===== src/rtl/cpu_pkg.sv =====
// Shared CPU definitions: instruction format, opcodes and fetch FSM encoding.
package cpu_pkg;

   localparam int INSTR_W = 16;

   // Instruction fields: opcode [15:12], A [11:8], B [7:4], C [3:0]
   localparam int OPC_MSB = 15;
   localparam int OPC_LSB = 12;
   localparam int FA_MSB  = 11;
   localparam int FA_LSB  = 8;
   localparam int FB_MSB  = 7;
   localparam int FB_LSB  = 4;
   localparam int FC_MSB  = 3;
   localparam int FC_LSB  = 0;

   localparam logic [3:0] OPC_HALT = 4'hF;

   typedef enum logic [1:0] {
      ST_IDLE = 2'd0,
      ST_REQ  = 2'd1,
      ST_LOAD = 2'd2,
      ST_HALT = 2'd3
   } fetch_state_e;

   function automatic logic [3:0] opcode(input logic [INSTR_W-1:0] instr);
      return instr[OPC_MSB:OPC_LSB];
   endfunction

endpackage


===== src/rtl/ifetch_pc_reg.sv =====
// Program counter with load / increment (wrapping) and the latched redirect
// target that is held while a memory request is outstanding.
module ifetch_pc_reg #(
   parameter int                ADDR_W   = 8,
   parameter logic [ADDR_W-1:0] RESET_PC = '0
) (
   input  logic              clk,
   input  logic              rst,
   input  logic              load,
   input  logic [ADDR_W-1:0] load_addr,
   input  logic              inc,
   input  logic              pend_set,
   input  logic [ADDR_W-1:0] pend_addr,
   input  logic              pend_clr,
   output logic [ADDR_W-1:0] pc,
   output logic              redirect_pend,
   output logic [ADDR_W-1:0] pend_target
);

   localparam logic [ADDR_W-1:0] ONE = {{(ADDR_W-1){1'b0}}, 1'b1};

   always_ff @(posedge clk) begin
      if (rst) begin
         pc            <= RESET_PC;
         redirect_pend <= 1'b0;
         pend_target   <= '0;
      end else begin
         if (load)
            pc <= load_addr;
         else if (inc)
            pc <= pc + ONE;

         // clear wins: a redirect arriving on the ack cycle is consumed directly
         if (pend_clr)
            redirect_pend <= 1'b0;
         else if (pend_set) begin
            redirect_pend <= 1'b1;
            pend_target   <= pend_addr;
         end
      end
   end

endmodule


===== src/rtl/instr_fetch.sv =====
// Instruction fetch unit: reads imem at PC and strobes the word into the IR.
// Optional request watchdog enabled by defining IFETCH_TIMEOUT_EN.
module instr_fetch
   import cpu_pkg::*;
#(
   parameter int                ADDR_W         = 8,
   parameter logic [ADDR_W-1:0] RESET_PC       = '0,
   parameter int                TIMEOUT_CYCLES = 15
) (
   input  logic               clk,
   input  logic               rst,
   input  logic               fetch_en,
   input  logic               pc_load,
   input  logic [ADDR_W-1:0]  pc_target,
   output logic               imem_req,
   output logic [ADDR_W-1:0]  imem_addr,
   input  logic               imem_ack,
   input  logic [INSTR_W-1:0] imem_rdata,
   output logic [INSTR_W-1:0] ir_din,
   output logic               ir_write_en,
   output logic [ADDR_W-1:0]  pc,
   output logic               busy,
   output logic               halted,
   output logic               fetch_err
);

   fetch_state_e      state, state_n;
   logic              pc_ld, pc_inc, pend_set, pend_clr, capture;
   logic [ADDR_W-1:0] pc_ld_addr;
   logic              redirect_pend;
   logic [ADDR_W-1:0] pend_target;
   logic              timeout_hit;

   ifetch_pc_reg #(
      .ADDR_W   (ADDR_W),
      .RESET_PC (RESET_PC)
   ) u_pc (
      .clk           (clk),
      .rst           (rst),
      .load          (pc_ld),
      .load_addr     (pc_ld_addr),
      .inc           (pc_inc),
      .pend_set      (pend_set),
      .pend_addr     (pc_target),
      .pend_clr      (pend_clr),
      .pc            (pc),
      .redirect_pend (redirect_pend),
      .pend_target   (pend_target)
   );

`ifdef IFETCH_TIMEOUT_EN
   localparam int CNT_W = $clog2(TIMEOUT_CYCLES + 1);
   logic [CNT_W-1:0] wd_cnt;

   // counts completed REQ cycles; expires on the last allowed cycle without ack
   assign timeout_hit = (state == ST_REQ) && !imem_ack &&
                        (wd_cnt == CNT_W'(TIMEOUT_CYCLES - 1));

   always_ff @(posedge clk) begin
      if (rst) begin
         wd_cnt    <= '0;
         fetch_err <= 1'b0;
      end else begin
         wd_cnt    <= (state == ST_REQ) ? wd_cnt + 1'b1 : '0;
         fetch_err <= fetch_err | timeout_hit;
      end
   end
`else
   assign timeout_hit = 1'b0;
   assign fetch_err   = 1'b0;
`endif

   always_comb begin
      state_n    = state;
      pc_ld      = 1'b0;
      pc_ld_addr = pc_target;
      pc_inc     = 1'b0;
      pend_set   = 1'b0;
      pend_clr   = 1'b0;
      capture    = 1'b0;
      case (state)
         ST_IDLE: begin
            if (pc_load)
               pc_ld = 1'b1;
            else if (fetch_en)
               state_n = ST_REQ;
         end
         ST_REQ: begin
            pend_set = pc_load;
            if (imem_ack) begin
               // a redirect seen during the request makes the returned word stale
               if (redirect_pend || pc_load) begin
                  pc_ld      = 1'b1;
                  pc_ld_addr = pc_load ? pc_target : pend_target;
                  pend_clr   = 1'b1;
                  state_n    = ST_IDLE;
               end else begin
                  capture = 1'b1;
                  state_n = ST_LOAD;
               end
            end else if (timeout_hit) begin
               pend_clr = 1'b1;
               state_n  = ST_IDLE;
            end
         end
         ST_LOAD: begin
            if (opcode(ir_din) == OPC_HALT)
               state_n = ST_HALT;
            else begin
               state_n = ST_IDLE;
               pc_ld   = pc_load;
               pc_inc  = !pc_load;
            end
         end
         ST_HALT: state_n = ST_HALT;
         default: state_n = ST_IDLE;
      endcase
   end

   always_ff @(posedge clk) begin
      if (rst) begin
         state       <= ST_IDLE;
         ir_din      <= '0;
         ir_write_en <= 1'b0;
         imem_req    <= 1'b0;
         halted      <= 1'b0;
      end else begin
         state       <= state_n;
         if (capture)
            ir_din <= imem_rdata;
         ir_write_en <= (state_n == ST_LOAD);
         imem_req    <= (state_n == ST_REQ);
         halted      <= (state_n == ST_HALT);
      end
   end

   assign imem_addr = pc;
   assign busy      = (state == ST_REQ) || (state == ST_LOAD);

endmodule


===== config.mk =====
export PLATFORM = asap7
export DESIGN_NAME = instr_fetch
export DESIGN_NICKNAME = d
export VERILOG_FILES = /design/src/rtl/cpu_pkg.sv /design/src/rtl/ifetch_pc_reg.sv /design/src/rtl/instr_fetch.sv
export SDC_FILE = /design/constraint.sdc
export NUM_CORES = 1
export LEC_CHECK = 0
export BUFFER_PORTS_ARGS = -buffer_cell BUFx2_ASAP7_75t_R
export CAP_MARGIN = 20
export CORE_ASPECT_RATIO = 0.7
export CORE_MARGIN = 1.2
export CORE_UTILIZATION = 35
export CORNER = BC
export CTS_CLUSTER_DIAMETER = 25
export DETAILED_ROUTE_END_ITERATION = 10
export PLACE_DENSITY = 0.71
export RECOVER_POWER = 25
export SLEW_MARGIN = 0
export SYNTH_ARGS = -nofsm -noshare
export SYNTH_HDL_FRONTEND = slang
export SYNTH_SLANG_ARGS = --single-unit

===== constraint.sdc =====
# times in ps, capacitances in fF
create_clock -name clk -period 185 [get_ports clk]
set_input_delay 37 -clock clk [delete_from_list [all_inputs] [get_ports clk]]
set_output_delay 37 -clock clk [all_outputs]
set_load 1 [all_outputs]

==> metrics, run 1 <==
result of the run=finished, final reports clean; post-synthesis cell type with the largest combined area=DFFHQNx1_ASAP7_75t_R; maximum ir drop on the vdd rail=5010 µV; M4 Track Usage GR=0.0267; number of nets in the layout=321; horizontal die dimension=13.0 µm; cell area power density=17400 nW/µm²; worst setup path category=reg2reg; slowest CP cell=DFFHQNx1_ASAP7_75t_R; via count of the first global-routing pass=2051; source-to-sink clock delay at the later pin of the worst-skew pair=39 ps; global-route wire length before repair=between 900 and 1000 µm; number of nets still failing antenna checks after routing=0; GRT Total Usage=0.0552; root buf cell=BUFx2_ASAP7_75t_R; number of distinct standard cells referenced by the synthesized netlist=30; Worst Setup Start Kind=flop; height of the chip=9.83 µm; CP cell instances=BUFx6f > INVx1 > OR5x1 > BUFx10 > NAND2x1 > OA211x2; average detailed-routed wire length per instance=1.66 µm; routability congestion estimate from global placement=0.548; Num CTS Buffers=5; layout cell share with drive strength beyond 1=0.479; largest stage delay on the critical path=45 ps; Crit. End Element=flop; minimum setup slack among reg-to-reg paths=5 ps; Post-route DRC=0; max-capacitance violation count=0; arrival time of the worst setup path=212 ps; post-synthesis sequential area ratio=0.401; synth top area cells=DFFHQNx1_ASAP7_75t_R 40%, OA211x2_ASAP7_75t_R 13%, NAND2x1_ASAP7_75t_R 10%; total nets after synthesis=251; H-tree depth=2; number of slew-limit violations in the final report=0; leftover overflow at the end of global routing=0; most common library cells after synthesis=38 x DFFHQNx1_ASAP7_75t_R, 38 x INVx1_ASAP7_75t_R, 33 x NAND2x1_ASAP7_75t_R; cell row count=26; Netlist Area Pre-Place=27.6 µm²; top-level I/O count=66; # port buffers=between 60 and 70; Syn. warnings=1; fraction of post-synthesis cell area in the top cell type by area=0.401; number of cells produced by synthesis=222; DRC violation total after the first TritonRoute iteration=38; M3 track utilization from global routing=0.0878; relative slew slack=0.829; Ant. Diodes=0; largest buffer count on any clock path=2; Leakage=around 0.022 µW; total detailed-routing wirelength=572 µm; Critical Path RT=217 ps; count of final setup violators=0; Post-Synthesis Mean Instance Area=between 0.1 and 0.15 µm²; timing-limited maximum frequency=5550 MHz; First-pass DRT Iterations=3; Slew @ Worst Pin=54.6 ps; post-synthesis to final-layout area growth=26.3%; DR vias/cell=between 6 and 7; RSZ-0062 raised after global routing=no; fin crit share=0.975; summed negative setup slack over all endpoints=0 ps; amount of wire on M3 after detailed routing=233 µm; clock slew seen by the registers of the worst setup and hold paths=27 ps; pin count of the biggest net entering global routing=36; number of synthesized register bits=38; number of clock sinks=38; worst setup slack after placement=2.81 ps; Clock Skew=3.56 ps; post-detail-place hpwl=445 µm; dominant register cell in the synthesized netlist=DFFHQNx1_ASAP7_75t_R; initial core utilization=0.373; clock tree from TritonCTS=done; Die Footprint=128 µm²; core footprint=73.9 µm²; highest net fanout along the worst path=35; proportion of register bits with asynchronous set or reset after synthesis=0; final number of hold-violating endpoints=0; Most Used Layer, Global Route=M2; routed via count=2124; worst-case setup margin in the final layout=4.66 ps; class of the tightest hold or removal check=in2reg; fin crit period=between 150 and 200 ps; length of routed M4 wiring=roughly 54 µm; WL M2=around 240 µm; GR Layer Usage M2=0.131
## final cells by class
type,instances,area [µm²]
Inverter,38,1.66
Sequential cell,38,11.1
Tap cell,52,1.52
Multi-Input combinational cell,123,13.1
Fill cell,378,39.1
Timing Repair Buffer,85,6.90
Clock buffer,6,0.481
Tie cell,1,0.0437
Clock inverter,1,0.0729
## power breakdown
group,internal [µW],switching [µW],total [µW]
registers,325,10.4,335
clock network,52.7,107,160
logic,63.2,49.4,113
## state kept, by name, indices dropped and copies added (netlist names)
register	count
halted	1
state	2
u_pc.redirect_pend	1
u_pc.pend_target	8
u_pc.pc	8
ir_din	16
ir_write_en	1
imem_req	1
## through the flow
stage | std cells | power (µW) | area [µm²] | hold WS, ps | util
floorplan | 222 | 419 | 27.6 | 43.1 | -
global placement | 337 | 459 | 34.2 | 44.7 | 0.463
detailed placement | 337 | 460 | 34.2 | 44.8 | 0.463
CTS | 344 | 609 | 34.7 | 15.0 | 0.470
global route | 344 | 625 | 34.8 | 13.1 | 0.471
finish | 344 | 608 | 34.8 | 15.4 | 0.471
## final timing paths
path / to / cells past startpoint / start
worst max register to register: ir_din[4] / 6 / state[1]
worst max-delay path: ir_din[4] / 6 / state[1]
worst min register to register: u_pc.redirect_pend / 1 / u_pc.redirect_pend
worst min-delay path: ir_din[15] / 2 / imem_rdata[15]
## cells by family (layout without fill, tap and decap cells)
logic type	after synthesis	count (layout)	synth area share
XOR/XNOR	1	1	0.00581
AO/OA/AOI/OAI	55	55	0.247
buffers and inverters	60	130	0.123
AND/OR/NAND/NOR	67	67	0.221
flip-flops	38	38	0.401
other	1	1	0.00158
## repair_timing
action	CTS	global route
setup buffers	0	0
resized for setup	0	2
hold buffers	0	0
setup endpoints to repair	0	3
## layer usage
layer,part of all wire,vias up
M6,0,0
M7,0,-
M1,-,877
M4,0.094,47
M5,0.073,0
M2,0.42,1096
M3,0.41,104
## placed cells by master (no fill, tap or decap), types with 2 or more instances in the layout
cell	synthesis	layout
AND3x1_ASAP7_75t_R	6	6
AO21x1_ASAP7_75t_R	5	5
AO222x2_ASAP7_75t_R	2	2
AO32x1_ASAP7_75t_R	2	2
AOI211x1_ASAP7_75t_R	4	4
AOI21x1_ASAP7_75t_R	4	4
BUFx2_ASAP7_75t_R	18	70
BUFx3_ASAP7_75t_R	3	14
BUFx6f_ASAP7_75t_R	1	5
DFFHQNx1_ASAP7_75t_R	38	38
INVx1_ASAP7_75t_R	38	38
NAND2x1_ASAP7_75t_R	33	33
NOR2x1_ASAP7_75t_R	8	8
OA211x2_ASAP7_75t_R	30	30
OA21x2_ASAP7_75t_R	3	3
OR2x2_ASAP7_75t_R	6	6
OR3x1_ASAP7_75t_R	3	3
OR4x1_ASAP7_75t_R	5	5
OR5x1_ASAP7_75t_R	2	2
## worst max-delay path: cells and delay by family, from the launching register on
family / cells / cell delay [ps]
simple gates: 2 / 47
buf+inv: 3 / 50
flops: 1 / 45
compound gates: 1 / 20
No activity file was read; power rests on OpenSTA's default activity.
==> run 2: changes to the inputs <==
--- a/config.mk
+++ b/config.mk
@@ -7,14 +7,17 @@
 export LEC_CHECK = 0
 export BUFFER_PORTS_ARGS = -buffer_cell BUFx2_ASAP7_75t_R
 export CAP_MARGIN = 20
+export CELL_PAD_IN_SITES_DETAIL_PLACEMENT = 1
+export CELL_PAD_IN_SITES_GLOBAL_PLACEMENT = 2
 export CORE_ASPECT_RATIO = 0.7
 export CORE_MARGIN = 1.2
-export CORE_UTILIZATION = 35
+export CORE_UTILIZATION = 29
 export CORNER = BC
 export CTS_CLUSTER_DIAMETER = 25
 export DETAILED_ROUTE_END_ITERATION = 10
-export PLACE_DENSITY = 0.71
+export PLACE_DENSITY = 0.88
 export RECOVER_POWER = 25
+export REMOVE_ABC_BUFFERS = 1
 export SLEW_MARGIN = 0
 export SYNTH_ARGS = -nofsm -noshare
 export SYNTH_HDL_FRONTEND = slang
==> run 2 against run 1 <==
Against the previous run:
- power grew 3.3%
- maximum frequency shrank 2.9%
- clock power grew 10%
- the run now ends with setup timing unresolved
- cell count grew 2.0%
- non-clock buffer count grew 2
- first-iteration DRC count grew 39%
- largest cell class unchanged
- register-to-register slack lost 5 ps
==> metrics, run 2 (synthesis results as in run 1) <==
clock slew seen by the registers of the worst setup and hold paths=17 ps (-9 ps); DRC violation total after the first TritonRoute iteration=53 (+39%); routability congestion estimate from global placement=0.550 (+0.33%); core utilization of the finished layout=0.388 (-0.0833); source-to-sink clock delay at the later pin of the worst-skew pair=41 ps (+2 ps); source of the worst register-to-register timing path=state[1]; # port buffers=64 (unchanged); clock tree from TritonCTS=done; max-capacitance violation count=0 (unchanged); core footprint=90.9 µm² (+23%); number of nets still failing antenna checks after routing=0 (unchanged); launch instance of the worst min-delay path=imem_rdata[0]; Clock Skew=2.21 ps (-1.35 ps); Slew @ Worst Pin=59.5 ps (+4.90 ps); instance count after placement with tap cells included=344 (+2.1%); count of final setup violators=1 (+1); worst flop-to-flop path endpoint=ir_din[0]; cell row count=29 (+12%); GRT Total Usage=0.0513 (-0.00390); capture endpoint of the worst hold path=ir_din[0]; leftover overflow at the end of global routing=0 (unchanged); global-route wire length before repair=980 µm (+5.9%); post-synthesis to final-layout area growth=27.8%; leading registers by flop count=ir_din (16), u_pc.pc (8), u_pc.pend_target (8); number of nets in the layout=323 (+0.62%); commonest non-fill, non-tap cell in the layout=BUFx2_ASAP7_75t_R; pin count of the biggest net entering global routing=36 (unchanged); initial core utilization=0.304 (-0.0698); worst setup slack after placement=-0.873 ps (-3.68 ps); maximum ir drop on the vdd rail=3490 µV (-30%); post-detail-place hpwl=492 µm (+11%); Ant. Diodes=0 (unchanged); Die Footprint=149 µm² (+16%); fin crit share=1.00 (+0.0292); largest buffer count on any clock path=2 (unchanged); root buf cell=BUFx4_ASAP7_75t_R; Num CTS Buffers=5 (unchanged); CTS Hold Buffers Added=0 (unchanged); top-level I/O count=66 (unchanged); minimum setup slack among reg-to-reg paths=-0.7 ps (-5 ps); Crit. End Element=flop; fin crit period=186 ps (+5.41 ps); worst setup path category=reg2reg; cell area power density=17800 nW/µm² (+2.0%); largest reg by FF count=ir_din; number of clock sinks=38 (unchanged); hold-critical path depth=2 (unchanged); relative slew slack=0.814 (-0.0153); post-route worst hold slack=13.8 ps (-1.62 ps); DR vias/cell=6.19 (+0.27%); First-pass DRT Iterations=2 (-1); arrival time of the worst setup path=221 ps (+9 ps); routed via count=2173 (+2.3%); average detailed-routed wire length per instance=1.75 µm (+5.5%); Non-Filler Instances=351 (+2.0%); layout cell share with drive strength beyond 1=0.485 (+0.00519); timing-limited maximum frequency=5380 MHz (-2.9%); result of the run=complete, but fails checks; height of the chip=10.6 µm (+7.5%); H-tree depth=2 (unchanged); worst-case reg-to-reg path depth=6 (unchanged); violated checks=setup timing; commonest cells after routing, fill and taps aside=64 x BUFx2_ASAP7_75t_R, 38 x INVx1_ASAP7_75t_R, 38 x DFFHQNx1_ASAP7_75t_R, 32 x NAND2x1_ASAP7_75t_R, 30 x OA211x2_ASAP7_75t_R; highest net fanout along the worst path=35 (unchanged); worst-case setup margin in the final layout=-0.748 ps (-5.41 ps); via count of the first global-routing pass=2120 (+3.4%); RSZ-0062 raised after global routing=yes; Leakage=0.0225 µW (+1.5%); horizontal die dimension=14.1 µm (+8.0%); final number of hold-violating endpoints=0 (unchanged); flip-flop count of the largest register after layout=16 (unchanged); number of slew-limit violations in the final report=0 (unchanged); class of the tightest hold or removal check=in2reg; Post-route DRC=0 (unchanged); Worst Setup Start Kind=flop; total detailed-routing wirelength=616 µm (+7.7%); Critical Path RT=220 ps (+3 ps)
[run 2: cell types whose count changed in the layout (fill, tap and decap cells not counted), sizes merged]
cell	change
BUF	+2
INV	-1
[run 2: how the worst max path moves through the flow]
stage             start         end  slack (ps)  cells past startpoint
2_1_floorplan  state[1]   ir_din[0]         -46                      3
3_3_place_gp    pc_load  u_pc.pc[0]         0.4                      7
3_5_place_dp    pc_load  u_pc.pc[0]        -0.9                      7
4_1_cts        state[0]        busy           4                      3
5_1_grt        state[1]   ir_din[0]          -1                      6
6_report       state[1]   ir_din[0]        -0.7                      6
[run 2: per-layer routing]
metal / vias up / global-route usage / wire [µm]
M4: 46 / 0.0199 / 43
M5: 0 / 0.0236 / 36
M3: 114 / 0.0879 / 260
M6: 0 / 0 / 0
M1: 880 / - / -
M7: - / 0 / 0
M2: 1133 / 0.121 / 276
[run 2: critical path, cell delays in order (launching register included)]
cell and delay (ps):
DFFHQNx1_ASAP7_75t_R 45, BUFx6f_ASAP7_75t_R 17, INVx1_ASAP7_75t_R 9, OR5x1_ASAP7_75t_R 34
BUFx10_ASAP7_75t_R 22, NAND2x1_ASAP7_75t_R 14, OA211x2_ASAP7_75t_R 21
[run 2: power by group]
| group | internal (µW) | switching (µW) |
|---|---|---|
| Clock | 78.1 | 98.1 |
| Sequential | 326 | 10.5 |
| Combinational | 64.0 | 50.6 |
| Total | 468 | 159 |
[run 2: layout make-up]
class	count	area [µm²]
multi-input combinational	123	13.2
fill	595	55.6
tap	58	1.69
tie	1	0.0437
clock buffer	6	0.627
inverter	38	1.66
sequential	38	11.1
timing repair buffer	87	7.03
[run 2: timing repair]
action / CTS / global route
gates resized for setup: 0 / 3
endpoints found under the setup margin: 0 / 16
setup buffers: 0 / 1
[run 2: metrics by stage]
stage	power, µW	TNS, ps	area, µm²
6_report	628	-0.748	35.3
2_1_floorplan	409	-837	25.9
4_1_cts	630	0	35.0
3_3_place_gp	461	0	34.4
5_1_grt	645	-3.53	35.3
3_5_place_dp	462	-1.59	34.4
==> run 3: changes to the inputs <==
==> constraint.sdc (replaced) <==
# times in ps, capacitances in fF
create_clock -name clk -period 160 [get_ports clk]
set_input_delay 32 -clock clk [delete_from_list [all_inputs] [get_ports clk]]
set_output_delay 32 -clock clk [all_outputs]
set_load 1 [all_outputs]
==> run 3 against run 2 <==
Against the previous run:
- the run still ends with setup timing unresolved
- count of clock-buffer cells in the layout increased by 2
- design area rose by 8.3%
- critical path depth is the same
- via count is 6.5% higher
- largest cell class unchanged
- largest power group unchanged
==> metrics, run 3 (synthesis results as in run 1) <==
average detailed-routed wire length per instance=1.90 µm (+8.0%); Worst Setup Start Kind=flop; largest stage delay on the critical path=47 ps (+2 ps); RSZ-0062 raised after global routing=yes; number of clock sinks=38 (unchanged); leading registers by flop count=ir_din (16), u_pc.pc (8), u_pc.pend_target (8); leftover overflow at the end of global routing=0 (unchanged); result of the run=complete, but fails checks; Placement Cell Area=35.2 µm² (+2.5%); H-tree depth=2 (unchanged); height of the chip=10.6 µm (unchanged); highest net fanout along the worst path=9 (-74%); CP cell instances=BUFx3 > INVx1 > OR5x2 > BUFx10 > NAND2x1 > OA211x2; First-pass DRT Iterations=4 (+2); violated checks=setup timing; fin crit period=179 ps (-7.15 ps); initial core utilization=0.304 (unchanged); GRT Total Usage=0.0557 (+0.00441); # port buffers=64 (unchanged); DRC violation total after the first TritonRoute iteration=42 (-21%); DR vias/cell=6.21 (+0.25%); global-route wire length before repair=1050 µm (+6.7%); Post-route DRC=0 (unchanged); routed via count=2315 (+6.5%); post-synthesis to final-layout area growth=38.5%; number of slew-limit violations in the final report=0 (unchanged); core footprint=90.9 µm² (unchanged); number of nets still failing antenna checks after routing=0 (unchanged); Num CTS Buffers=5 (unchanged); arrival time of the worst setup path=214 ps (-7 ps); Critical Path RT=195 ps (-25 ps); cell area power density=21000 nW/µm² (+18%); post-detail-place hpwl=512 µm (+4.1%); class of the tightest hold or removal check=in2reg; worst-case setup margin in the final layout=-18.6 ps (-17.8 ps); commonest non-fill, non-tap cell in the layout=BUFx2_ASAP7_75t_R; number of nets in the layout=343 (+6.2%); root buf cell=BUFx4_ASAP7_75t_R; fin crit share=1.12 (+0.112); Leakage=0.0264 µW (+18%); Critical Path Source=state[1]; flip-flop count of the largest register after layout=16 (unchanged); worst setup path category=reg2reg; clock slew seen by the registers of the worst setup and hold paths=19 ps (+2 ps); pin count of the biggest net entering global routing=34 (-5.6%); Top Family by Delay on Critical Path=simple AND/OR/NAND/NOR gates; launch instance of the worst min-delay path=imem_rdata[6]; Ant. Diodes=0 (unchanged); Non-Filler Instances=373 (+6.3%); Crit. End Element=flop; via count of the first global-routing pass=2207 (+4.1%); timing-limited maximum frequency=5600 MHz (+4.0%); slowest CP cell=OR5x2_ASAP7_75t_R; horizontal die dimension=14.1 µm (unchanged); final number of hold-violating endpoints=0 (unchanged); largest buffer count on any clock path=2 (unchanged); count of final setup violators=28 (+27); source of the worst register-to-register timing path=state[1]; Clock Skew=2.68 ps (+0.469 ps); total detailed-routing wirelength=707 µm (+15%); maximum ir drop on the vdd rail=5300 µV (+52%); source-to-sink clock delay at the later pin of the worst-skew pair=42 ps (about the same); CP bufs+invs=3 (unchanged); relative slew slack=0.841 (+0.0274); layout cell share with drive strength beyond 1=0.546 (+0.0614); Slew @ Worst Pin=50.8 ps (-8.77 ps); CTS Hold Buffers Added=0 (unchanged); largest reg by FF count=ir_din; max-capacitance violation count=0 (unchanged); commonest cells after routing, fill and taps aside=65 x BUFx2_ASAP7_75t_R, 38 x DFFHQNx1_ASAP7_75t_R, 35 x INVx1_ASAP7_75t_R, 32 x NAND2x1_ASAP7_75t_R, 32 x BUFx3_ASAP7_75t_R; final non-filler cell area=38.2 µm² (+8.3%); top-level I/O count=66 (unchanged); clock tree from TritonCTS=done; cell row count=29 (unchanged); routability congestion estimate from global placement=0.587 (+6.7%); Die Footprint=149 µm² (unchanged); instance count after placement with tap cells included=353 (+2.6%)
-- run 3: cell count changes in the layout (fill, tap and decap cells not counted), sizes merged --
cell  previous run  this run
BUF             93       114
OR2              6         7
-- run 3: timing repair --
item,CTS,global route
cloned,2,3
pin swaps,9,0
setup endpoints to repair,38,47
resized for setup,16,9
setup buffers,2,6
-- run 3: worst paths after layout --
kind	end	slack, ps	depth (start not counted)
max	ir_din[11]	-19	6
min	ir_din[6]	8	2
max reg2reg	ir_din[11]	-19	6
min reg2reg	u_pc.pc[6]	55	2
-- run 3: where the power goes --
part | switching [µW] | internal [µW] | total (µW) | leakage (µW)
registers | 10.1 | 377 | 387 | 0.00622
logic | 66.3 | 85.2 | 151 | 0.0195
clock network | 125 | 140 | 265 | 0.000739
-- run 3: area by class of cell --
class / instances / area, µm²
fill: 614 / 52.7
timing repair buffer: 106 / 8.98
clock buffer: 8 / 0.933
inverter: 38 / 1.71
tie: 1 / 0.0437
tap: 58 / 1.69
multi-input combinational: 124 / 13.8
sequential: 38 / 11.1
-- run 3: metal layers --
layer  wire length, µm  part of all wire  GRT usage  vias to the layer above
M3                 282              0.40     0.0935                      124
M7                   0                 0          0                        -
M1                   -                 -          -                      923
M4                  51             0.072     0.0172                       47
M2                 325              0.46      0.135                     1221
M5                  46             0.065     0.0293                        0
M6                   0                 0          0                        0
-- run 3: through the flow --
stage	utilization	setup TNS [ps]	setup slack [ps]	power (µW)	hold WS [ps]
after global routing	0.421	-529	-23.5	826	5.97
after detailed placement	0.388	-496	-18.0	539	54.5
after global placement	0.388	-465	-16.8	538	51.7
after CTS	0.410	-216	-17.6	798	8.09
after floorplan	-	-1591	-70.7	473	26.7
final	0.421	-351	-18.6	803	7.63
